File: config.mk
export PLATFORM = asap7
export DESIGN_NAME = blast_multi_flat
export DESIGN_NICKNAME = d
export VERILOG_FILES = /design/src/rtl/blast_pkg.sv /design/src/rtl/blast_multi_if.sv /design/src/rtl/blast_slot.sv /design/src/rtl/blast_multi.sv /design/src/flat_wrapper.sv
export SDC_FILE = /design/constraint.sdc
export NUM_CORES = 1
export LEC_CHECK = 0
export ABC_AREA = 1
export BUFFER_PORTS_ARGS = -buffer_cell BUFx2_ASAP7_75t_R
export CAP_MARGIN = 10
export CORE_ASPECT_RATIO = 2
export CORE_UTILIZATION = 45
export CORNER = TC
export CTS_CLUSTER_DIAMETER = 10
export DETAILED_ROUTE_END_ITERATION = 16
export PLACE_DENSITY = 0.77
export SETUP_SLACK_MARGIN = 5.0
export SYNTH_ARGS = -nofsm -noshare
export SYNTH_HDL_FRONTEND = slang
export SYNTH_SLANG_ARGS = --single-unit
File: constraint.sdc
# times in ps, capacitances in fF
create_clock -name clk -period 610 [get_ports clk]
set_clock_uncertainty 10 [all_clocks]
set_input_delay 30.5 -clock clk [delete_from_list [all_inputs] [get_ports clk]]
set_output_delay 30.5 -clock clk [all_outputs]
set_load 3 [all_outputs]
File: src/rtl/blast_pkg.sv
// Shared types and constants for the multi-channel blast controller.
package blast_pkg;

    localparam int unsigned COORD_W = 11;

    typedef enum logic [1:0] {
        S_IDLE    = 2'd0,
        S_EXPLODE = 2'd1,
        S_FADE    = 2'd2
    } blast_st_t;

    localparam logic signed [COORD_W-1:0] OFFSCREEN_X = 11'sd640;
    localparam logic signed [COORD_W-1:0] OFFSCREEN_Y = 11'sd480;

endpackage

File: src/rtl/blast_multi_if.sv
// Bomb-controller request bus and per-channel blast outputs.
// Optional BLAST_FADE_EN adds the per-channel fading vector.
interface blast_multi_if #(
    parameter int unsigned N_CH  = 4,
    parameter int unsigned RAD_W = 2
);
    import blast_pkg::*;

    logic                       OneSecPulse;
    logic                       startOfFrame;
    logic                       blast;
    logic [RAD_W-1:0]           blastRadius;
    logic [COORD_W-1:0]         bomb_topLeftX;
    logic [COORD_W-1:0]         bomb_topLeftY;

    logic signed [COORD_W-1:0]  topLeftX [N_CH];
    logic signed [COORD_W-1:0]  topLeftY [N_CH];
    logic [RAD_W-1:0]           radius   [N_CH];
    logic [N_CH-1:0]            explode;
    logic                       anyExplode;
    logic                       full;
    logic                       dropped;
`ifdef BLAST_FADE_EN
    logic [N_CH-1:0]            fading;
`endif

    modport master (
        output OneSecPulse, startOfFrame, blast, blastRadius, bomb_topLeftX, bomb_topLeftY,
        input  topLeftX, topLeftY, radius, explode, anyExplode, full, dropped
`ifdef BLAST_FADE_EN
        , input fading
`endif
    );

    modport slave (
        input  OneSecPulse, startOfFrame, blast, blastRadius, bomb_topLeftX, bomb_topLeftY,
        output topLeftX, topLeftY, radius, explode, anyExplode, full, dropped
`ifdef BLAST_FADE_EN
        , output fading
`endif
    );

endinterface

File: src/rtl/blast_slot.sv
// One blast channel: idle/explode(/fade) FSM, second and frame counters, registered outputs.
// With BLAST_FADE_EN the channel lingers in S_FADE for FADE_FRM frames after exploding.
module blast_slot
    import blast_pkg::*;
#(
    parameter int unsigned RAD_W      = 2,
    parameter int unsigned BLAST_SECS = 1
`ifdef BLAST_FADE_EN
    , parameter int unsigned FADE_FRM = 8
`endif
) (
    input  logic                      clk,
    input  logic                      reset,
    input  logic                      one_sec,
`ifdef BLAST_FADE_EN
    input  logic                      sof,
    output logic                      fading_c,
`endif
    input  logic                      arm,
    input  logic signed [COORD_W-1:0] arm_x,
    input  logic signed [COORD_W-1:0] arm_y,
    input  logic [RAD_W-1:0]          arm_r,
    output logic                      idle_c,
    output logic signed [COORD_W-1:0] top_left_x,
    output logic signed [COORD_W-1:0] top_left_y,
    output logic [RAD_W-1:0]          radius,
    output logic                      explode
);

    localparam int unsigned SEC_W = 4;

    blast_st_t                 state_q, state_d;
    logic [SEC_W-1:0]          sec_cnt_q, sec_cnt_d;
    logic signed [COORD_W-1:0] x_d, y_d;
    logic [RAD_W-1:0]          r_d;
    logic                      explode_d;

`ifdef BLAST_FADE_EN
    localparam int unsigned FADE_W = $clog2(FADE_FRM + 1);
    logic [FADE_W-1:0]         fade_cnt_q, fade_cnt_d;

    assign fading_c = (state_q == S_FADE);
`endif

    assign idle_c = (state_q == S_IDLE);

    // State, counters and outputs register
    always_ff @(posedge clk) begin
        if (reset) begin
            state_q    <= S_IDLE;
            sec_cnt_q  <= '0;
            top_left_x <= OFFSCREEN_X;
            top_left_y <= OFFSCREEN_Y;
            radius     <= RAD_W'(1);
            explode    <= 1'b0;
`ifdef BLAST_FADE_EN
            fade_cnt_q <= '0;
`endif
        end else begin
            state_q    <= state_d;
            sec_cnt_q  <= sec_cnt_d;
            top_left_x <= x_d;
            top_left_y <= y_d;
            radius     <= r_d;
            explode    <= explode_d;
`ifdef BLAST_FADE_EN
            fade_cnt_q <= fade_cnt_d;
`endif
        end
    end

    // Next state and next output values
    always_comb begin
        state_d   = state_q;
        sec_cnt_d = sec_cnt_q;
        x_d       = top_left_x;
        y_d       = top_left_y;
        r_d       = radius;
        explode_d = explode;
`ifdef BLAST_FADE_EN
        fade_cnt_d = fade_cnt_q;
`endif
        case (state_q)
            S_IDLE: begin
                if (arm) begin
                    state_d   = S_EXPLODE;
                    sec_cnt_d = '0;
                    x_d       = arm_x;
                    y_d       = arm_y;
                    r_d       = arm_r;
                    explode_d = 1'b1;
                end
            end
            S_EXPLODE: begin
                if (one_sec) begin
                    if (sec_cnt_q == SEC_W'(BLAST_SECS - 1)) begin
                        explode_d = 1'b0;
`ifdef BLAST_FADE_EN
                        state_d    = S_FADE;
                        fade_cnt_d = '0;
`else
                        state_d = S_IDLE;
                        x_d     = OFFSCREEN_X;
                        y_d     = OFFSCREEN_Y;
`endif
                    end else begin
                        sec_cnt_d = sec_cnt_q + SEC_W'(1);
                    end
                end
            end
            S_FADE: begin
`ifdef BLAST_FADE_EN
                if (sof) begin
                    if (fade_cnt_q == FADE_W'(FADE_FRM - 1)) begin
                        state_d = S_IDLE;
                        x_d     = OFFSCREEN_X;
                        y_d     = OFFSCREEN_Y;
                    end else begin
                        fade_cnt_d = fade_cnt_q + FADE_W'(1);
                    end
                end
`else
                state_d = S_IDLE;
                x_d     = OFFSCREEN_X;
                y_d     = OFFSCREEN_Y;
`endif
            end
            default: begin
                state_d   = S_IDLE;
                explode_d = 1'b0;
                x_d       = OFFSCREEN_X;
                y_d       = OFFSCREEN_Y;
            end
        endcase
    end

endmodule

File: src/rtl/blast_multi.sv
// Multi-channel blast controller: edge-detects blast requests and hands each to the lowest idle channel.
// Define BLAST_FADE_EN to add a post-explosion fade phase and the fading output.
module blast_multi
    import blast_pkg::*;
#(
    parameter int unsigned N_CH       = 4,
    parameter int unsigned RAD_W      = 2,
    parameter int unsigned BLAST_SECS = 1,
    parameter int unsigned TILE       = 32,
    parameter int unsigned FADE_FRM   = 8
) (
    input  logic         clk,
    input  logic         reset,
    blast_multi_if.slave bus
);

    logic                      blast_q;
    logic                      req;
    logic                      dropped_q;
    logic [N_CH-1:0]           idle_c;
    logic [N_CH-1:0]           arm;
    logic [N_CH-1:0]           explode_v;
    logic [RAD_W-1:0]          rad_eff;
    logic [COORD_W-1:0]        offset;
    logic signed [COORD_W-1:0] arm_x, arm_y;
    logic signed [COORD_W-1:0] x_v [N_CH];
    logic signed [COORD_W-1:0] y_v [N_CH];
    logic [RAD_W-1:0]          r_v [N_CH];

`ifndef BLAST_FADE_EN
    localparam int unsigned unused_fade_frm = FADE_FRM;
    logic unused_sof;
    assign unused_sof = bus.startOfFrame;
`endif

    // Edge detect and drop pulse
    always_ff @(posedge clk) begin
        if (reset) begin
            blast_q   <= 1'b0;
            dropped_q <= 1'b0;
        end else begin
            blast_q   <= bus.blast;
            dropped_q <= req & ~(|idle_c);
        end
    end

    assign req = bus.blast & ~blast_q;

    // Isolate the lowest idle channel; frees this cycle are not yet visible in idle_c
    assign arm = req ? (idle_c & (~idle_c + N_CH'(1))) : '0;

    assign rad_eff = (bus.blastRadius == '0) ? RAD_W'(1) : bus.blastRadius;
    assign offset  = COORD_W'(rad_eff) * COORD_W'(TILE);
    assign arm_x   = $signed(bus.bomb_topLeftX - offset);
    assign arm_y   = $signed(bus.bomb_topLeftY - offset);

    for (genvar g = 0; g < N_CH; g++) begin : g_slot
        blast_slot #(
            .RAD_W      (RAD_W),
            .BLAST_SECS (BLAST_SECS)
`ifdef BLAST_FADE_EN
            , .FADE_FRM (FADE_FRM)
`endif
        ) u_slot (
            .clk        (clk),
            .reset      (reset),
            .one_sec    (bus.OneSecPulse),
`ifdef BLAST_FADE_EN
            .sof        (bus.startOfFrame),
            .fading_c   (bus.fading[g]),
`endif
            .arm        (arm[g]),
            .arm_x      (arm_x),
            .arm_y      (arm_y),
            .arm_r      (rad_eff),
            .idle_c     (idle_c[g]),
            .top_left_x (x_v[g]),
            .top_left_y (y_v[g]),
            .radius     (r_v[g]),
            .explode    (explode_v[g])
        );

        assign bus.topLeftX[g] = x_v[g];
        assign bus.topLeftY[g] = y_v[g];
        assign bus.radius[g]   = r_v[g];
    end

    assign bus.explode    = explode_v;
    assign bus.anyExplode = |explode_v;
    assign bus.full       = ~(|idle_c);
    assign bus.dropped    = dropped_q;

endmodule

File: src/flat_wrapper.sv
// flat-port wrapper written by rule: the top's interface ports become plain ports
module blast_multi_flat import blast_pkg::*;
#(
    parameter int unsigned N_CH       = 4,
    parameter int unsigned RAD_W      = 2,
    parameter int unsigned BLAST_SECS = 1,
    parameter int unsigned TILE       = 32,
    parameter int unsigned FADE_FRM   = 8
)
  (clk, reset, bus_OneSecPulse, bus_startOfFrame, bus_blast, bus_blastRadius, bus_bomb_topLeftX, bus_bomb_topLeftY, bus_topLeftX, bus_topLeftY, bus_radius, bus_explode, bus_anyExplode, bus_full, bus_dropped);
  blast_multi_if #(.N_CH(N_CH), .RAD_W(RAD_W)) bus_i ();
  input  logic clk;
  input  logic reset;
  input wire logic [$bits(bus_i.OneSecPulse)-1:0] bus_OneSecPulse;
  input wire logic [$bits(bus_i.startOfFrame)-1:0] bus_startOfFrame;
  input wire logic [$bits(bus_i.blast)-1:0] bus_blast;
  input wire logic [$bits(bus_i.blastRadius)-1:0] bus_blastRadius;
  input wire logic [$bits(bus_i.bomb_topLeftX)-1:0] bus_bomb_topLeftX;
  input wire logic [$bits(bus_i.bomb_topLeftY)-1:0] bus_bomb_topLeftY;
  output wire logic [$bits(bus_i.topLeftX)-1:0] bus_topLeftX;
  output wire logic [$bits(bus_i.topLeftY)-1:0] bus_topLeftY;
  output wire logic [$bits(bus_i.radius)-1:0] bus_radius;
  output wire logic [$bits(bus_i.explode)-1:0] bus_explode;
  output wire logic [$bits(bus_i.anyExplode)-1:0] bus_anyExplode;
  output wire logic [$bits(bus_i.full)-1:0] bus_full;
  output wire logic [$bits(bus_i.dropped)-1:0] bus_dropped;
  assign bus_i.OneSecPulse = bus_OneSecPulse;
  assign bus_i.startOfFrame = bus_startOfFrame;
  assign bus_i.blast = bus_blast;
  assign bus_i.blastRadius = bus_blastRadius;
  assign bus_i.bomb_topLeftX = bus_bomb_topLeftX;
  assign bus_i.bomb_topLeftY = bus_bomb_topLeftY;
  assign bus_topLeftX = {>>{bus_i.topLeftX}};
  assign bus_topLeftY = {>>{bus_i.topLeftY}};
  assign bus_radius = {>>{bus_i.radius}};
  assign bus_explode = bus_i.explode;
  assign bus_anyExplode = bus_i.anyExplode;
  assign bus_full = bus_i.full;
  assign bus_dropped = bus_i.dropped;
  blast_multi #(.N_CH(N_CH), .RAD_W(RAD_W), .BLAST_SECS(BLAST_SECS), .TILE(TILE), .FADE_FRM(FADE_FRM)) u_core (.clk(clk), .reset(reset), .bus(bus_i));
endmodule
File: asap7_excerpts/config.mk
# Excerpt of asap7/config.mk
# A value set with ?= is a default, which the design's own settings replace.
export DONT_USE_CELLS          = *x1p*_ASAP7* *xp*_ASAP7*
export DONT_USE_CELLS          += SDF* ICG*
export IO_PLACER_H             ?= M4
export IO_PLACER_V             ?= M5
export PLACE_DENSITY ?= 0.60
export MIN_ROUTING_LAYER       ?= M2
export MIN_CLK_ROUTING_LAYER   ?= M4
export MAX_ROUTING_LAYER       ?= M7
File: asap7_excerpts/tech.lef
# Excerpt of asap7/lef/asap7_tech_1x_201209.lef
LAYER M1
  TYPE ROUTING ;
  DIRECTION VERTICAL ;
  PITCH 0.036 ;
  WIDTH 0.018 ;
END M1
LAYER M2
  TYPE ROUTING ;
  DIRECTION HORIZONTAL ;
  WIDTH 0.018 ;
  PITCH 0.045 0.036 ;
END M2
LAYER M3
  TYPE ROUTING ;
  DIRECTION VERTICAL ;
  PITCH 0.036 ;
  WIDTH 0.018 ;
END M3
LAYER M4
  TYPE ROUTING ;
  DIRECTION HORIZONTAL ;
  PITCH 0.048 ;
  WIDTH 0.024 ;
END M4
LAYER M5
  TYPE ROUTING ;
  DIRECTION VERTICAL ;
  PITCH 0.048 ;
  WIDTH 0.024 ;
END M5
LAYER M6
  TYPE ROUTING ;
  DIRECTION HORIZONTAL ;
  PITCH 0.064 ;
  WIDTH 0.032 ;
END M6
LAYER M7
  TYPE ROUTING ;
  DIRECTION VERTICAL ;
  PITCH 0.064 ;
  WIDTH 0.032 ;
  TYPE ROUTING ;
  DIRECTION VERTICAL ;
END M7
# Excerpt of asap7/lef/asap7sc7p5t_28_R_1x_220121a.lef
SITE asap7sc7p5t
  CLASS CORE ;
  SIZE 0.054 BY 0.270 ;
END asap7sc7p5t
File: asap7_excerpts/setRC.tcl
# Excerpt of asap7/setRC.tcl
# Resistance in kohm and capacitance in fF, per um of wire. Final timing uses extracted values instead.
set_layer_rc -layer M2 -resistance 4.62311E-02 -capacitance 1.84542E-01
set_layer_rc -layer M3 -resistance 3.63251E-02 -capacitance 1.53955E-01
set_layer_rc -layer M4 -resistance 2.03083E-02 -capacitance 1.89434E-01
set_layer_rc -layer M5 -resistance 1.93005E-02 -capacitance 1.71593E-01
set_layer_rc -layer M6 -resistance 1.18619E-02 -capacitance 1.76146E-01
set_layer_rc -layer M7 -resistance 1.25311E-02 -capacitance 1.47030E-01
set_wire_rc -signal -resistance 3.23151E-02 -capacitance 1.73323E-01
set_wire_rc -clock -resistance 5.13971E-02 -capacitance 1.44549E-01
File: asap7_excerpts/cells.lib
/* Parts of the Liberty data used for synthesis and timing (excerpt, values as in the source).
   Cells: for some kinds of gate, the type with the most instances after synthesis (run 1). It also
   covers part of the worst setup path after layout (run 1). Some of that path's arcs have their
   delay table, in full. Units and nominal conditions, the same in each file, are given once. Other
   cells, attributes and tables are omitted. */
/* asap7/lib/NLDM/asap7sc7p5t_AO_RVT_TT_nldm_211120.lib.gz */
library (asap7sc7p5t_AO_RVT_TT_nldm_211120) {
  delay_model : table_lookup;
  capacitive_load_unit (1,ff);
  leakage_power_unit : "1pW";
  time_unit : "1ps";
  voltage_unit : "1V";
  input_threshold_pct_fall : 50;
  input_threshold_pct_rise : 50;
  nom_temperature : 25;
  nom_voltage : 0.7;
  output_threshold_pct_fall : 50;
  output_threshold_pct_rise : 50;
  slew_lower_threshold_pct_fall : 10;
  slew_lower_threshold_pct_rise : 10;
  slew_upper_threshold_pct_fall : 90;
  slew_upper_threshold_pct_rise : 90;
  operating_conditions (PVT_0P7V_25C) {
    process : 1;
    temperature : 25;
    voltage : 0.7;
  }
  lu_table_template (delay_template_7x7_x1) {
    variable_1 : input_net_transition;
    variable_2 : total_output_net_capacitance;
  }
  cell (AOI21x1_ASAP7_75t_R) {
    area : 0.11664;
    pin (Y) {
      direction : output;
      function : "(!A1 * !B) + (!A2 * !B)";
      timing () {
        related_pin : "A2";
        timing_sense : negative_unate;
        timing_type : combinational;
        cell_rise (delay_template_7x7_x1) {
          index_1 ("5, 10, 20, 40, 80, 160, 320");
          index_2 ("0.36, 0.72, 1.44, 2.88, 5.76, 11.52, 23.04");
          values ( \
            "8.81627, 10.2534, 13.0825, 18.6841, 29.846, 52.1161, 96.6249", \
            "10.205, 11.6247, 14.4887, 20.0967, 31.2791, 53.5571, 98.0454", \
            "12.4691, 14.1163, 17.1697, 22.8172, 33.9947, 56.2696, 100.784", \
            "15.6743, 17.6764, 21.3561, 27.8388, 39.3208, 61.6117, 106.311", \
            "20.0445, 22.7222, 27.3163, 35.4464, 48.9634, 72.4076, 117.14", \
            "26.1347, 29.6034, 35.6474, 46.218, 63.007, 91.2883, 138.723", \
            "35.3782, 39.8761, 47.9934, 61.3944, 83.2175, 118.549, 175.997" \
          );
        }
      }
    }
    pin (A1) {
      direction : input;
      capacitance : 1.11252;
    }
    pin (A2) {
      direction : input;
      capacitance : 0.963289;
    }
    pin (B) {
      direction : input;
      capacitance : 1.13437;
    }
  }
}
/* asap7/lib/NLDM/asap7sc7p5t_INVBUF_RVT_TT_nldm_220122.lib.gz */
library (asap7sc7p5t_INVBUF_RVT_TT_nldm_211120) {
  cell (INVx1_ASAP7_75t_R) {
    area : 0.04374;
    leakage_power () {
      value : 51.1588;
    }
    pin (Y) {
      direction : output;
      function : "!A";
    }
    pin (A) {
      direction : input;
      capacitance : 0.619928;
    }
  }
}
/* asap7/lib/NLDM/asap7sc7p5t_SEQ_RVT_TT_nldm_220123.lib */
library (asap7sc7p5t_SEQ_RVT_TT_nldm_220123) {
  lu_table_template (delay_template_7x7) {
    variable_1 : input_net_transition;
    variable_2 : total_output_net_capacitance;
  }
  cell (DFFHQNx1_ASAP7_75t_R) {
    area : 0.2916;
    leakage_power () {
      value : 229.737;
    }
    pin (QN) {
      direction : output;
      function : "IQN";
      timing () {
        related_pin : "CLK";
        timing_sense : non_unate;
        timing_type : rising_edge;
        cell_rise (delay_template_7x7) {
          index_1 ("5, 10, 20, 40, 80, 160, 320");
          index_2 ("0.72, 1.44, 2.88, 5.76, 11.52, 23.04, 46.08");
          values ( \
            "46.8856, 51.7585, 59.6949, 73.0025, 96.6372, 142.289, 233.065", \
            "48.6113, 53.4897, 61.4278, 74.7336, 98.3684, 144.016, 234.801", \
            "51.8696, 56.7494, 64.6866, 77.9935, 101.628, 147.28, 238.056", \
            "57.2704, 62.1524, 70.0953, 83.3979, 107.046, 152.682, 243.462", \
            "64.7174, 69.5804, 77.5282, 90.8352, 114.478, 160.117, 250.894", \
            "74.8327, 79.7006, 87.6505, 100.964, 124.6, 170.263, 261.046", \
            "88.0252, 92.9301, 100.866, 114.184, 137.832, 183.475, 274.383" \
          );
        }
      }
    }
    pin (CLK) {
      direction : input;
      capacitance : 0.474736;
    }
    pin (D) {
      direction : input;
      capacitance : 0.558822;
    }
    ff (IQN,IQNN) {
      clocked_on : "CLK";
      next_state : "!D";
    }
  }
}
/* asap7/lib/NLDM/asap7sc7p5t_SIMPLE_RVT_TT_nldm_211120.lib.gz */
library (asap7sc7p5t_SIMPLE_RVT_TT_nldm_211120) {
  lu_table_template (delay_template_7x7_x1) {
    variable_1 : input_net_transition;
    variable_2 : total_output_net_capacitance;
  }
  cell (NAND2x1_ASAP7_75t_R) {
    area : 0.08748;
    leakage_power () {
      value : 91.2355;
    }
    pin (Y) {
      direction : output;
      function : "(!A) + (!B)";
    }
    pin (A) {
      direction : input;
      capacitance : 0.990183;
    }
    pin (B) {
      direction : input;
      capacitance : 0.990331;
    }
  }
  cell (NAND3x1_ASAP7_75t_R) {
    area : 0.16038;
    pin (Y) {
      direction : output;
      function : "(!A) + (!B) + (!C)";
      timing () {
        related_pin : "C";
        timing_sense : negative_unate;
        timing_type : combinational;
        cell_rise (delay_template_7x7_x1) {
          index_1 ("5, 10, 20, 40, 80, 160, 320");
          index_2 ("0.72, 1.44, 2.88, 5.76, 11.52, 23.04, 46.08");
          values ( \
            "14.3308, 17.3499, 23.2327, 34.827, 57.7719, 103.452, 194.66", \
            "15.9856, 19.0814, 24.9986, 36.5961, 59.5413, 105.156, 196.358", \
            "19.6811, 22.6392, 28.6298, 40.2917, 63.1723, 108.762, 199.952", \
            "26.6235, 30.1082, 36.1532, 47.869, 70.7125, 116.105, 207.285", \
            "36.7988, 41.532, 49.5741, 63.0494, 86.2338, 131.619, 222.094", \
            "51.4997, 57.6009, 69.02, 86.9376, 115.85, 161.586, 252.405", \
            "73.8388, 82.1923, 96.8506, 121.216, 160.537, 220.187, 313.753" \
          );
        }
      }
    }
    pin (A) {
      direction : input;
      capacitance : 1.29358;
    }
    pin (B) {
      direction : input;
      capacitance : 1.26033;
    }
    pin (C) {
      direction : input;
      capacitance : 1.208;
    }
  }
}
### After elaboration in Yosys (flattened, before gate mapping)

Cells that the tools add are included.

| word-level totals | value |
|---|---|
| register bits | 126 |
| bits of input ports | 29 |
| output and inout port bits | 103 |
| word-level logic and storage cells | 180 |

| cells by class | value |
|---|---|
| add/subtract/negate cells | 7 |
| eq/ne operators | 24 |
| multiplexer cells | 82 |
| bitwise gates (word level) | 10 |
| reductions and logical operators | 31 |

Operators with widths:

| operator | number |
|---|---|
| $mux 11 | 24 |
| $pmux 11 s2 | 8 |
| $mux 4 | 13 |
| $pmux 4 s2 | 4 |
| $reduce_and 4->1 | 8 |
| $mux 2 | 13 |
| $ne 2x2->1 const B | 12 |
| $sub 11x7->11 | 2 |
| $add 4x1->4 const B | 5 |
| $logic_not 4->1 | 4 |
| $pmux 2 s2 | 4 |
| $mux 1 | 12 |
| $pmux 1 s3 | 4 |
| $reduce_and 3->1 | 4 |
| $logic_not 2->1 | 5 |
| $eq 2x1->1 const B | 4 |
| $eq 2x2->1 const B | 4 |
| $ne 2x1->1 const B | 4 |
| $reduce_and 2->1 | 4 |
| $reduce_bool 2->1 | 4 |
| $reduce_or 4->1 | 2 |
| $not 1->1 | 6 |
| $and 4x4->4 | 1 |
| $not 4->4 | 1 |
| $and 1x1->1 | 2 |

### Longest topological paths before layout

Gate-level depths: netlist (run 1).

| depth | value |
|---|---|
| depth in word-level cells | 7 |
| gate-level depth with buffers | 10 |

### Cells and area by module

From an unflattened synthesis (run 1), not the netlist that was laid out.

| unflattened totals | value |
|---|---|
| cells, all modules | 790 |
| area, all modules | 96.826 sq um |

By module, submodules not included:

| module | instances | cells an instance | area each (sq um) | seq. area each (sq um) |
|---|---|---|---|---|
| blast_slot | 4 | 179 | 22.322 | 8.456 |
| blast_multi | 1 | 74 | 7.538 | 0.583 |

### Least setup slack after synthesis (run 1)

OpenSTA, ideal clock, no wires.

| timing path | value |
|---|---|
| kind | input to register |
| start | input bus_blastRadius[1] |
| end | register u_core.g_slot[1].u_slot.top_left_x[9] |
| arrival | 262.7 ps |
| setup slack | 316.2 ps |
| stages on the path | 9 |
| buffers on the path | 1 |
| cells stage by stage | BUFx2 -> INVx2 -> OAI21x1 -> FAx1 -> NAND2x1 -> NOR2x1 -> XOR2x2 -> NOR2x1 -> OAI21x1 |

| between the ends | value |
|---|---|
| word-level cells in the longest chain between the ends | 5 |

RTL lines:

| what | line | source |
|---|---|---|
| from (decl) | flat_wrapper.sv:17 | `input wire logic [$bits(bus_i.blastRadius)-1:0] bus_blastRadius;` |
| $logic_not 2->1 | blast_multi.sv:52 | `assign rad_eff = (bus.blastRadius == '0) ? RAD_W'(1) : bus.blastRadius;` |
| $mux 2 * | blast_multi.sv:52 |  |
| $sub 11x7->11 * | blast_multi.sv:54 | `assign arm_x = $signed(bus.bomb_topLeftX - offset);` |
| $mux 11 * | blast_slot.sv:85 | `if (arm) begin` |
| $pmux 11 s2 * | blast_slot.sv:83 | `case (state_q)` |
| to (signal assigned) | blast_slot.sv:52 | `top_left_x <= OFFSCREEN_X;` |
| to (signal assigned) | blast_slot.sv:62 | `top_left_x <= x_d;` |
| to (decl) | blast_slot.sv:24 | `output logic signed [COORD_W-1:0] top_left_x,` |

Every way passes the cells marked *; elsewhere a longest branch is shown, timed or not. The select of a mux whose other input is x is not followed.
A chain may end at the register's enable or synchronous reset.

### Use of the excerpt's cells after synthesis (run 1)

Instances and area:

| cell type | number | total area (sq um) |
|---|---|---|
| INVx1 | 130 | 5.686 |
| NAND2x1 | 123 | 10.760 |
| DFFHQNx1 | 118 | 34.409 |
| AOI21x1 | 98 | 11.431 |
| NAND3x1 | 12 | 1.925 |
| types not in the excerpt (21) | 252 | 24.422 |
| all cells | 733 | 88.632 |

### Worst setup path after layout (run 1), arc by arc

Loads are pin plus wire capacitance. Wire resistance can move a delay away from a plain table lookup.

| start of the path | value |
|---|---|
| kind | register to register |
| launch clock arrival | 82.3 ps |

Arcs:

| cell type | timing arc | edges | input wire delay (ps) | input transition (ps) | fanout | output load (fF) | cell delay (ps) | arrival at the output (ps) |
|---|---|---|---|---|---|---|---|---|
| DFFHQNx1 | CLK -> QN | rise -> rise | 0.0 | 13.6 | 8 | 6.94 | 80.4 | 162.7 |
| NOR2x1 | B -> Y | rise -> fall | 0.5 | 73.1 | 2 | 2.20 | 29.4 | 192.6 |
| NAND3x1 | C -> Y | fall -> rise | 0.1 | 32.4 | 13 | 14.16 | 76.4 | 269.2 |
| NAND2x1 | B -> Y | rise -> fall | 1.0 | 144.9 | 23 | 20.75 | 106.6 | 376.8 |
| AO21x1 | A1 -> Y | fall -> fall | 6.3 | 165.3 | 1 | 1.01 | 49.8 | 433.0 |
| AOI21x1 | A2 -> Y | fall -> rise | 0.1 | 15.4 | 1 | 0.76 | 13.1 | 446.2 |

| end of the path | value |
|---|---|
| arrival | 446.2 ps |
| data required time | 661.3 ps |
| setup slack | 215.0 ps |

==> results.txt, run 1 <==
The flow ran to the end, and the final reports show no timing, DRC or antenna violations. The routability congestion estimate from global placement is 0.5452. STA classifies the critical path endpoint as a flop. The first routing iteration left 106 violations. The logs give 661 ps for the required time at the endpoint of the critical path and 6244 for the count of vias placed by the detailed router.

Synthesis produced a netlist with a net count of 764. The number of detailed-routing iterations run before antenna repair came out at 4. The run gives 132 as the top-level I/O count.

The largest net degree at the start of global routing is 43. Across the run, the number of max-cap violations was 0. Dividing the synthesized area by the synthesized cell count gives 0.1209 sq um. The final count of hold timing violations is 0. The final antenna diode count was 0; the part of the Yosys area used for sequential elements was 38.82%. Of the available clock period, the critical path in the final layout requires 64.75%. For the latest clock arrival within the worst-skew pair, the log shows 84 ps. In this run the deepest clock path goes through 2 buffers. The sequential cell fraction of total power came out at 42.4%. Of the cells placed in the final design, the portion with a size suffix greater than 1 is 27.68%.

For this run, the total global-route usage over all layers was measured as 9.426%. For this design the static power due to leakage is 0.09867 uW. Dividing total power by cell area gives a power density of 5323 nW/um^2.

The post-place setup slack was 223.3 ps. Post-synthesis cell type count: 26. Dividing the detail-routed wire length by the instance count gives 1.876 microns. Summed over all failing endpoints, the final setup total negative slack is 0 ps. In this run the worst path has a maximum fanout of 23. The slew of the pin with the lowest slew margin was 245.9 ps. The path class of the tightest hold or removal check is in -> reg. In this run, CTS created clock tree buffers numbering 17. Summed over all layers, the routed wires come to 1.955 mm. Number of buffer cells added on primary ports: 130.

In the post-route analysis, the smallest setup slack over all paths is 215.0 ps. The first global-routing pass estimated 3.028 mm of wire. Timing would allow up to 2.532 GHz. Synthesis handed over a netlist of 733 instances.

In the synthesized netlist the async set-or-reset flop fraction comes to 0%. The number of nets with antenna violations after detailed routing is 0. TritonCTS built the clock tree. The critical path class is reg -> reg. The ratio of routed vias to standard cells works out to 5.992. Setup repair after global routing left no endpoint under its margin. The die is 21.85 microns tall. Among all flip-flop cells after synthesis, the most frequent one is DFFHQNx1_ASAP7_75t_R. The clock period minus worst slack is 395.0 ps, and the area inside the core boundary is 194.8 sq um. Counting flops and latches in the post-synthesis netlist gives 118. Once the floorplan was initialized, standard cells occupied 45.51% of the core. The run gives 0 as the max-slew violation count. The remaining routing DRC violations was 0; the standard-cell row count was 73. Count of buffers added by post-CTS timing repair for setup: 0. After synthesis the cells add up to 88.63 sq um. The internal power of the cells totals 427.8 uW. The worst-case IR drop observed on VDD is 0.002556 V. The final-report setup violation count came out at 0. The layout has 1058 filler cells. Clock-pin slew on the worst setup and hold paths: 14 ps. For the switching power of the nets, the log shows 144.0 uW.

For the number of warnings reported in the yosys synthesis log, the log shows 1. For this run the aggregate overflow at the end of global routing stands at 0. The buffer cell driving the clock tree root was BUFx4_ASAP7_75t_R. The number of clock sinks came out at 118.

The net total in the final layout is 916. In this run, the clock network consumes 44.3% of the power. In this run the number of H-tree levels came out at 4. The growth of design area from synthesis to finish came out at 21.22%.

Number of global-route vias before repair: 6195. The kind of start point of the critical path was a flop. The HPWL after detailed placement was 1.446 mm; the die width was 11.92 microns. The switching fraction of total power was 25.18%; the signal arrival time at the worst endpoint was 446 ps. The worst pin sits at a relative slew slack of 23.15%. The tools report the area of the die as 260.5 sq um. Per report_power, the combinational group accounts for 13.3% of the total.
placed cells by master, fill, tap and decap left out, types with 2 or more instances in the layout:
master / count
OR2x2_ASAP7_75t_R: 3
OR3x1_ASAP7_75t_R: 3
NAND3x1_ASAP7_75t_R: 12
AO21x1_ASAP7_75t_R: 40
BUFx2_ASAP7_75t_R: 171
XOR2x2_ASAP7_75t_R: 6
INVx1_ASAP7_75t_R: 129
DFFHQNx1_ASAP7_75t_R: 118
XNOR2x2_ASAP7_75t_R: 2
AND3x1_ASAP7_75t_R: 7
INVx4_ASAP7_75t_R: 5
BUFx4f_ASAP7_75t_R: 5
BUFx10_ASAP7_75t_R: 20
NOR2x1_ASAP7_75t_R: 64
NAND2x1_ASAP7_75t_R: 123
OA21x2_ASAP7_75t_R: 15
BUFx3_ASAP7_75t_R: 4
OAI21x1_ASAP7_75t_R: 50
NAND2x2_ASAP7_75t_R: 2
AOI21x1_ASAP7_75t_R: 98
AND2x2_ASAP7_75t_R: 8
FAx1_ASAP7_75t_R: 2
INVx2_ASAP7_75t_R: 5
through the flow:
step	instance area [sq um]	power, uW	utilization, %	hold slack [ps]	instances
floorplan	88.63	304.2	-	27.56	733
global route	107.4	585.4	55.16	2.699	1042
finish	107.4	571.9	55.16	3.474	1042
CTS	107.4	574.9	55.16	1.392	1042
detailed placement	99.61	321.0	51.14	47.30	974
global placement	99.61	320.9	51.14	47.12	974
cells by family after synthesis:
logic type | synth area share (%)
buffers and inverters | 10.61
AO/OA/AOI/OAI | 25.35
XOR/XNOR | 1.448
AND/OR/NAND/NOR | 23.31
adder cells (fa/ha/maj) | 0.4606
flip-flops | 38.82
repair_timing:
item,CTS,global route
hold buffers,38,0
hold endpoints to repair,80,0
gates resized for setup,0,0
cell usage after synthesis (3+ instances only):
library cell | number | area, sq um
OR3x1_ASAP7_75t_R | 3 | 0.2624
DFFHQNx1_ASAP7_75t_R | 118 | 34.41
BUFx3_ASAP7_75t_R | 3 | 0.2624
AOI21x1_ASAP7_75t_R | 98 | 11.43
NOR2x1_ASAP7_75t_R | 64 | 5.599
BUFx2_ASAP7_75t_R | 31 | 2.260
INVx1_ASAP7_75t_R | 130 | 5.686
OAI21x1_ASAP7_75t_R | 50 | 5.832
AO21x1_ASAP7_75t_R | 40 | 3.499
AND3x1_ASAP7_75t_R | 7 | 0.6124
NAND2x1_ASAP7_75t_R | 123 | 10.76
INVx4_ASAP7_75t_R | 5 | 0.4374
XOR2x2_ASAP7_75t_R | 6 | 0.9623
OA21x2_ASAP7_75t_R | 15 | 1.531
INVx2_ASAP7_75t_R | 4 | 0.2333
AND2x2_ASAP7_75t_R | 8 | 0.6998
OR2x2_ASAP7_75t_R | 3 | 0.2624
NAND3x1_ASAP7_75t_R | 12 | 1.925
critical path: stages (launching register included):
cell and delay, ps:
DFFHQNx1_ASAP7_75t_R 80, NOR2x1_ASAP7_75t_R 29, NAND3x1_ASAP7_75t_R 76, NAND2x1_ASAP7_75t_R 107
AO21x1_ASAP7_75t_R 50, AOI21x1_ASAP7_75t_R 13
registers in the layout, indices dropped and copies added (netlist names):
signal	flops
u_core.g_slot.u_slot.state_q	3
u_core.g_slot.u_slot.top_left_x	44
u_core.g_slot.u_slot.sec_cnt_q	16
u_core.g_slot.u_slot.top_left_y	44
u_core.blast_q	1
u_core.bus.dropped	1
u_core.g_slot.u_slot.explode	1
u_core.g_slot.u_slot.radius	8
path summary, 6_finish.rpt:
check / startpoint / end / slack [ps] / depth (start not counted)
max reg2reg: u_core.g_slot[0].u_slot.explode / u_core.g_slot[2].u_slot.top_left_x[8] / 215 / 5
min: bus_bomb_topLeftX[10] / u_core.g_slot[1].u_slot.top_left_x[10] / 3 / 5
min reg2reg: u_core.g_slot[3].u_slot.sec_cnt_q[1] / u_core.g_slot[3].u_slot.sec_cnt_q[1] / 49 / 1
max: u_core.g_slot[0].u_slot.explode / u_core.g_slot[2].u_slot.top_left_x[8] / 215 / 5
power groups by stage:
| stage | Sequential, uW | Combinational, uW | Clock, uW |
|---|---|---|---|
| after floorplan | 248 | 56.0 | 0 |
| after global placement | 249 | 72.1 | 0 |
| after detailed placement | 249 | 72.2 | 0 |
| after CTS | 242 | 76.6 | 256 |
| after global routing | 242 | 79.8 | 263 |
| final | 242 | 76.0 | 254 |
area by class of cell:
type	instances	area, sq um	area share, %
Inverter	139	6.371	5.930
Sequential cell	118	34.41	32.03
Multi-Input combinational cell	438	44.82	41.72
Tap cell	146	4.257	3.963
Timing Repair Buffer	171	12.52	11.66
Clock buffer	30	5.059	4.709
layer usage:
| layer | wire length (microns) | part of all wire [%] | up-vias | GRT usage (%) |
|---|---|---|---|---|
| M7 | 0 | 0 | - | 0 |
| M6 | 0 | 0 | 0 | 0 |
| M5 | 76 | 3.9 | 0 | 3.481 |
| M4 | 151 | 7.7 | 75 | 3.073 |
| M3 | 1114 | 57 | 274 | 22.27 |
| M2 | 613 | 31 | 3335 | 16.29 |
| M1 | - | - | 2560 | - |
Power figures use the tool's default switching activity.
==> run 2, diff against run 1 <==
--- a/config.mk
+++ b/config.mk
@@ -5,7 +5,7 @@
 export SDC_FILE = /design/constraint.sdc
 export NUM_CORES = 1
 export LEC_CHECK = 0
-export ABC_AREA = 1
+export ABC_AREA = 0
 export BUFFER_PORTS_ARGS = -buffer_cell BUFx2_ASAP7_75t_R
 export CAP_MARGIN = 10
 export CORE_ASPECT_RATIO = 2
@@ -13,7 +13,7 @@
 export CORNER = TC
 export CTS_CLUSTER_DIAMETER = 10
 export DETAILED_ROUTE_END_ITERATION = 16
-export PLACE_DENSITY = 0.77
+export PLACE_DENSITY = 0.81
 export SETUP_SLACK_MARGIN = 5.0
 export SYNTH_ARGS = -nofsm -noshare
 export SYNTH_HDL_FRONTEND = slang
==> constraint.sdc (replaced) <==
# times in ps, capacitances in fF
create_clock -name clk -period 320 [get_ports clk]
set_clock_uncertainty 10 [all_clocks]
set_input_delay 16 -clock clk [delete_from_list [all_inputs] [get_ports clk]]
set_output_delay 16 -clock clk [all_outputs]
set_load 3 [all_outputs]
==> results.txt, run 2 <==
The run gives 2 (unchanged) as the buffer depth of the longest clock path. The routed length on M2 is 572 microns (-6.7%), and the number of clock sinks is 118 (unchanged). The area share of the leading cell type in the synthesized netlist was 44.34% (+5.5 points). Clock-pin slew on the worst setup and hold paths: 15 ps (about the same).

The run gives 1 (unchanged) as the number of warnings reported in the yosys synthesis log. The M4 routed wirelength came out at 168 microns (+11%). TritonCTS built the clock tree. Most frequent standard cell in the layout excluding fill and tap cells: BUFx2_ASAP7_75t_R. For the number of global-route vias before repair, the log shows 5971 (-3.6%). The depth of the most critical reg-to-reg path is 6 (+1), and the effective utilization at floorplan is 45.78% (+0.27 points). The adder and majority cell fraction of the synthesized area came out at 0.5260% (+0.065 points). For the post-synthesis cell type count, the log shows 38 (+46%). The tools report the termination of the worst setup path as u_core.g_slot[1].u_slot.top_left_x[3]. For the upper clock frequency limit, the log shows 3.435 GHz (+36%).

The largest total area in the synthesized netlist belongs to DFFHQNx1_ASAP7_75t_R. The logs give 0 (unchanged) for the remaining routing DRC violations and 1.374 mm (-4.9%) for the HPWL after detailed placement. The run gives 6320 (+1.2%) as the count of vias placed by the detailed router.

The number of DRC markers in iteration 0 is 96 (-9.4%). The per-instance average area after synthesis was 0.1283 sq um (+6.1%). The net total in the final layout is 849 (-7.3%). The beginning of the worst hold path was bus_bomb_topLeftY[6]. The required time at the endpoint of the critical path is 380 ps (-281 ps), and the combined area of all synthesized cells is 77.61 sq um (-12%). The maximum level of the CTS H-tree came out at 4 (unchanged).

The global-route wire length before repair is 2.954 mm (-2.4%). The post-cts sizing count is 0 (unchanged). Clock tree synthesis selected as its root buffer the cell BUFx4_ASAP7_75t_R.

The final antenna diode count is 0 (unchanged), and the share of layout cells above drive strength 1 is 39.95% (+12 points). The height of the die was 20.57 microns (-5.8%). The total CTS buffers was 17 (unchanged); the die width was 11.29 microns (-5.3%). Yosys attributes the largest share of cell area to DFFHQNx1_ASAP7_75t_R 44%, INVx1_ASAP7_75t_R 6.9%, OR3x1_ASAP7_75t_R 5.6%, NAND2x1_ASAP7_75t_R 5.3%, AO32x1_ASAP7_75t_R 3.2%. The final non-filler cell total came out at 967 (-7.2%). The worst setup path is launched from a flop.

The latest clock arrival within the worst-skew pair came out at 84 ps (about the same). The largest registers in the layout are u_core.g_slot.u_slot.top_left_x (44), u_core.g_slot.u_slot.top_left_y (44), u_core.g_slot.u_slot.sec_cnt_q (16). The signal arrival time at the worst endpoint is 351 ps (-95 ps). The cell count after synthesis was 605 (-17%); the flop-to-flop setup slack was 29 ps (-186 ps).

Max-capacitance violation count: 0 (unchanged). The setup path with the least slack is of type reg -> reg. The average wire per standard cell was 2.019 microns (+7.6%); the register bit total from synthesis was 118 (unchanged). The sum of M3 wire segment lengths after detailed routing was 1.114 mm (unchanged); the post-detailed-routing wire length was 1.952 mm (-0.15%).

The tools report the count of fill cells added during filler insertion as 796 (-25%). The tools report the routability congestion estimate from global placement as 0.5723 (+5.0%). The worst max-slew margin expressed relative to the limit is 56.45% (+33 points), and the growth of design area from synthesis to finish is 31.69%.

The xor/xnor cell area share of the yosys netlist is 2.067% (+0.62 points), and the standard-cell row count is 68 (-6.8%). The max-slew violation count came out at 0 (unchanged). The tools report the area of the die as 232.2 sq um (-11%). Most numerous cell in the Yosys netlist: INVx1_ASAP7_75t_R.

Counting instances in the post-synthesis netlist gives the leading cell types as 122 x INVx1_ASAP7_75t_R, 118 x DFFHQNx1_ASAP7_75t_R, 50 x OR3x1_ASAP7_75t_R. The slew of the pin with the lowest slew margin came out at 139.3 ps (-106.6 ps). The sum of negative setup slack is 0 ps (unchanged).

The worst register-to-register path ends at u_core.g_slot[1].u_slot.top_left_x[3]. Setup repair after global routing left no endpoint under its margin. In the synthesized netlist the dominant register cell turns out to be DFFHQNx1_ASAP7_75t_R. Net count after synthesis: 636 (-17%). In the layout the commonest cells are 216 x BUFx2_ASAP7_75t_R, 121 x INVx1_ASAP7_75t_R, 118 x DFFHQNx1_ASAP7_75t_R. The start point of the critical path is u_core.g_slot[0].u_slot.explode. The proportion of synthesized flip-flops having asynchronous set or reset came out at 0% (unchanged). The run gives 849 (-13%) as the number of cells in the design after placement.

The ratio of routed vias to standard cells came out at 6.536 (+9.1%). Number of detailed-routing iterations run before antenna repair: 4 (unchanged). The main combinational cell family by area after synthesis is simple AND/OR/NAND/NOR gates. The final count of hold timing violations is 0 (unchanged), and the number of nets with antenna violations after detailed routing is 0 (unchanged). The tools report the part of the Yosys area used for sequential elements as 44.34% (+5.5 points).

STA classifies the critical path endpoint as a flop. The worst voltage drop across the vdd grid came out at 0.004220 V (+65%). The share of the core filled with cells was 60.29% (+5.1 points); the clock period minus worst slack was 291.1 ps (-103.9 ps). Post-synthesis share of cell area spent on and, or, nand and nor gates: 21.62% (-1.7 points). The area inside the core boundary was 169.5 sq um (-13%). The startpoint of the worst-slack reg-to-reg timing path was u_core.g_slot[0].u_slot.explode. The power per unit of standard cell area was 11540 nW/um^2 (+120%); the final-report setup violation count was 0 (unchanged). The tools report the largest net degree at the start of global routing as 48 (+12%). Top-level I/O count: 132 (unchanged). For the residual overflow from global routing, the log shows 0 (unchanged).

The tools report the post-route worst hold slack as 1.844 ps (-1.630 ps). The run gives 0.09926 uW (+0.60%) as the leakage power summed over all cells. The number of buffer cells added on primary ports is 130 (unchanged). Share of the synthesized area in compound gates (AO/OA/AOI/OAI): 20.33% (-5.0 points). The tools report the overall fraction of global-route tracks in use as 10.23% (+0.80 points). The run finished with clean final reports.

The path class of the tightest hold or removal check is in -> reg. The largest fanout on the critical path was 15 (-35%); the post-route fraction of the period consumed by the critical path was 90.97% (+26 points).
run 2: cell count changes after synthesis, sizes merged, moves of 15 or more:
cell,delta
AND2,+15
NAND2,-77
OR3,+47
AO22,+18
OAI21,-46
AO21,-18
AOI21,-81
AO32,+21
OAI22,+16
NOR2,-47
run 2: cell type report:
type	instances	area, sq um	share of cell area (%)
timing repair buffer	232	17.36	16.99
inverter	125	5.570	5.449
multi-input combinational	324	34.57	33.82
clock buffer	27	5.861	5.735
clock inverter	5	0.4666	0.4565
sequential	118	34.41	33.67
tap	136	3.966	3.880
run 2: through the flow:
| step | total power, uW | instance area, sq um | setup slack, ps |
|---|---|---|---|
| after floorplan | 556.7 | 77.61 | 51.70 |
| after global placement | 588.4 | 89.56 | 22.58 |
| after detailed placement | 589.1 | 89.56 | 17.07 |
| after CTS | 1179 | 101.9 | 16.21 |
| after global routing | 1199 | 102.2 | 23.07 |
| final | 1180 | 102.2 | 28.91 |
run 2: cells by family (layout without fill, tap and decap cells):
kind of cell,after synthesis,in the layout
flip-flops,118,118
XOR/XNOR,10,10
adder cells (fa/ha/maj),2,2
buffers and inverters,163,389
AND/OR/NAND/NOR,181,181
AO/OA/AOI/OAI,131,131
run 2: worst min path at each step:
stage                                            end  cells past startpoint
3_5_place_dp   u_core.g_slot[1].u_slot.top_left_x[4]                      2
3_3_place_gp   u_core.g_slot[1].u_slot.top_left_x[1]                      2
5_1_grt        u_core.g_slot[2].u_slot.top_left_y[6]                      5
2_1_floorplan  u_core.g_slot[1].u_slot.top_left_y[0]                      1
4_1_cts        u_core.g_slot[2].u_slot.top_left_x[4]                      5
6_report       u_core.g_slot[2].u_slot.top_left_y[6]                      5
run 2: per-layer routing:
layer  part of all wire, %  GRT usage [%]  vias to the layer above
M4                     8.6          3.573                      113
M6                       0              0                        0
M2                      29          17.36                     3348
M7                       0              0                        -
M3                      57          23.86                      425
M1                       -              -                     2434
M5                     4.9          4.212                        0
run 2: what timing repair did:
| item | in CTS | in global routing |
|---|---|---|
| hold endpoints to repair | 102 | 1 |
| setup buffers | 0 | 3 |
| setup endpoints to repair | 0 | 1 |
| hold buffers | 82 | 1 |
run 2: critical path, stage by stage, from the launching register on:
cell and delay [ps]:
DFFHQNx1_ASAP7_75t_R 61, BUFx3_ASAP7_75t_R 36, INVx2_ASAP7_75t_R 19, AND4x1_ASAP7_75t_R 38, AND2x2_ASAP7_75t_R 48, AO32x1_ASAP7_75t_R 40, BUFx2_ASAP7_75t_R 20
run 2: report_power, final:
group | internal, uW | total, uW | switching (uW) | leakage (uW)
logic | 54.5 | 134 | 79.1 | 0.0641
clock network | 392 | 585 | 194 | 0.00941
registers | 454 | 461 | 6.23 | 0.0258
==> run 3, diff against run 2 <==
--- a/config.mk
+++ b/config.mk
@@ -9,6 +9,7 @@
 export BUFFER_PORTS_ARGS = -buffer_cell BUFx2_ASAP7_75t_R
 export CAP_MARGIN = 10
 export CORE_ASPECT_RATIO = 2
+export CORE_MARGIN = 1.5
 export CORE_UTILIZATION = 45
 export CORNER = TC
 export CTS_CLUSTER_DIAMETER = 10
==> results.txt, run 3 (synthesized netlist as in run 2, its figures left out) <==
The average wire per standard cell is 2.095 microns (+3.8%), and the die width is 12.29 microns (+8.9%). The startpoint of the worst-slack reg-to-reg timing path is u_core.g_slot[1].u_slot.state_q[0]. The effective utilization at floorplan was 45.78% (unchanged).

The clock-pin slew on the worst setup and hold paths was 15 ps (about the same). The number of cells in the design after placement is 848 (-0.12%). The run gives 83 ps (about the same) as the latest clock arrival within the worst-skew pair. The tools report the cell area after layout as 101.2 sq um (-0.97%).

Broken down by cell family, the worst path's largest delay share belongs to flip-flops. The required time at the endpoint of the critical path is 373 ps (-7 ps), and the largest fanout on the critical path is 14 (-1). The flow ran to the end, and the final reports show no timing, DRC or antenna violations. The run gives 89.42 sq um (-0.16%) as the standard cell area after detailed placement.

Ratio of routed vias to standard cells: 6.457 (-1.2%). The area of the die is 265.0 sq um (+14%). The worst hold path begins at bus_bomb_topLeftX[5]. The tools report the signal arrival time at the worst endpoint as 348 ps (-3 ps). Path category of the worst min-delay check: in -> reg.

The worst hold path stage count is 5 (unchanged). The leakage power summed over all cells is 0.09778 uW (-1.5%), and the share of layout cells above drive strength 1 is 39.88% (-0.072 points). For the sum of negative setup slack, the log shows 0 ps (unchanged). The tools report the terminus of the critical flop-to-flop path as u_core.g_slot[1].u_slot.top_left_y[6]. The max-capacitance violation count was 0 (unchanged). The run gives 151 (+57%) as the number of DRC markers in iteration 0. For the power after layout, the log shows 1098 uW (-6.9%). The largest net degree at the start of global routing was 48 (unchanged); the area inside the core boundary was 169.5 sq um (unchanged). For the remaining routing DRC violations, the log shows 0 (unchanged). The buffer depth of the longest clock path was 2 (unchanged); the overall fraction of global-route tracks in use was 9.307% (-0.92 points). STA classifies the critical path startpoint as a flop. The number of detailed-routing iterations run before antenna repair is 4 (unchanged), and the growth of design area from synthesis to finish is 30.42%. The final antenna diode count was 0 (unchanged).

In the layout the commonest cells are 214 x BUFx2_ASAP7_75t_R, 121 x INVx1_ASAP7_75t_R, 118 x DFFHQNx1_ASAP7_75t_R. The upper clock frequency limit was 3.393 GHz (-1.2%); the post-route fraction of the period consumed by the critical path was 92.11% (+1.1 points). For the number of clock sinks, the log shows 118 (unchanged).

The tools report the residual overflow from global routing as 0 (unchanged). The run gives 0.003579 V (-15%) as the worst voltage drop across the vdd grid. The library cell used most frequently in the layout, excluding fill and tap cells, is BUFx2_ASAP7_75t_R. The logs give 0.5462 (-4.6%) for the routability congestion estimate from global placement and 966 (-0.10%) for the final non-filler cell total. TritonCTS built the clock tree.

The largest registers in the layout are u_core.g_slot.u_slot.top_left_x (44), u_core.g_slot.u_slot.top_left_y (44), u_core.g_slot.u_slot.sec_cnt_q (16). The logs give 4 (unchanged) for the maximum level of the CTS H-tree and 0 (unchanged) for the max-slew violation count. The total CTS buffers was 17 (unchanged). The maximum single-stage delay on the critical path is 77 ps (+16 ps).

Walking the worst path, the cells encountered are BUFx3 -> INVx4 -> OR3x1 -> AO22x2 -> AND2x2 -> AOI22x1. The cell with the biggest individual delay on the critical path is DFFHQNx1_ASAP7_75t_R. The slew of the pin with the lowest slew margin was 149.1 ps (+9.714 ps). The run gives 848 (-0.12%) as the net total in the final layout. The height of the die was 21.57 microns (+4.9%); the worst max-slew margin expressed relative to the limit was 53.42% (-3.0 points).

Setup repair after global routing left no endpoint under its margin. The depth of the most critical reg-to-reg path was 6 (unchanged). The power per unit of standard cell area is 10850 nW/um^2 (-6.0%), and the post-detailed-routing wire length is 2.024 mm (+3.7%). Standard-cell row count: 68 (unchanged).

The worst setup path is captured at a flop. The critical path buffer and inverter count is 2 (-1), and the HPWL after detailed placement is 1.448 mm (+5.3%). Number of buffer cells added on primary ports: 130 (unchanged). The tools report the buffer cell driving the clock tree root as BUFx4_ASAP7_75t_R.

The run gives 6237 (-1.3%) as the count of vias placed by the detailed router. Critical path class: reg -> reg. The clock period minus worst slack was 294.8 ps (+3.670 ps). For hold timing, the worst endpoint is u_core.g_slot[2].u_slot.top_left_x[5]. The tools report the final count of hold timing violations as 0 (unchanged). The run gives 25 ps (-4 ps) as the flop-to-flop setup slack.

The number of global-route vias before repair is 6021 (+0.84%), and the top-level I/O count is 132 (unchanged). The share of the core filled with cells is 59.70% (-0.58 points). The global-route wire length before repair is 3.100 mm (+4.9%), and the final-report setup violation count is 0 (unchanged). The number of nets with antenna violations after detailed routing was 0 (unchanged).
-- run 3: cell count changes in the layout (fill, tap and decap cells not counted), sizes merged --
cell,delta
BUF,-7
INV,+6
-- run 3: worst min-delay path, cell delays in order --
cell and delay [ps]:
BUFx2_ASAP7_75t_R 13, BUFx2_ASAP7_75t_R 20, BUFx2_ASAP7_75t_R 19, XOR2x2_ASAP7_75t_R 29
OAI22x1_ASAP7_75t_R 11
-- run 3: repair_timing --
action                                 CTS  global route
hold buffers                            84             0
setup buffers                            0             2
endpoints found under the hold margin  103             0
resized for setup                        0             0
setup endpoints to repair                0             1
-- run 3: worst max-delay path by stage --
stage | slack (ps) | cells after the start | endpoint | startpoint
global placement | 7 | 5 | u_core.g_slot[3].u_slot.top_left_y[6] | bus_blastRadius[1]
detailed placement | 2 | 5 | u_core.g_slot[3].u_slot.top_left_y[6] | bus_blastRadius[1]
global route | 16 | 6 | u_core.g_slot[1].u_slot.top_left_y[6] | u_core.g_slot[1].u_slot.state_q[0]
CTS | 8 | 6 | u_core.g_slot[3].u_slot.top_left_y[8] | u_core.g_slot[1].u_slot.state_q[0]
floorplan | 52 | 7 | u_core.g_slot[0].u_slot.top_left_y[0] | u_core.g_slot[0].u_slot.explode
finish | 25 | 6 | u_core.g_slot[1].u_slot.top_left_y[6] | u_core.g_slot[1].u_slot.state_q[0]
-- run 3: area by class of cell --
cell class                 count  area (sq um)
clock buffer                  21         4.330
clock inverter                11         1.050
fill                         852         68.32
inverter                     125         5.570
multi-input combinational    324         34.57
sequential                   118         34.41
tap                          136         3.966
timing repair buffer         231         17.32
-- run 3: through the flow --
stage	setup slack (ps)	hold slack [ps]
floorplan	51.70	12.95
global placement	6.621	35.75
detailed placement	1.581	36.18
CTS	8.188	0.5525
global route	16.13	0.6614
finish	25.24	3.898
-- run 3: layer usage --
layer  wire length (microns)  vias to the layer above  GRT usage, %
M3                      1124                      404         21.57
M6                         0                        0             0
M2                       632                     3305         16.57
M5                        99                        0         3.391
M7                         0                        -             0
M1                         -                     2432             -
M4                       167                       96         3.233
-- run 3: power by group --
group	switching (uW)	internal (uW)	leakage (uW)	total (uW)
Clock	206	300	0.00778	506
Sequential	6.59	454	0.0258	461
Combinational	78.4	53.4	0.0642	132
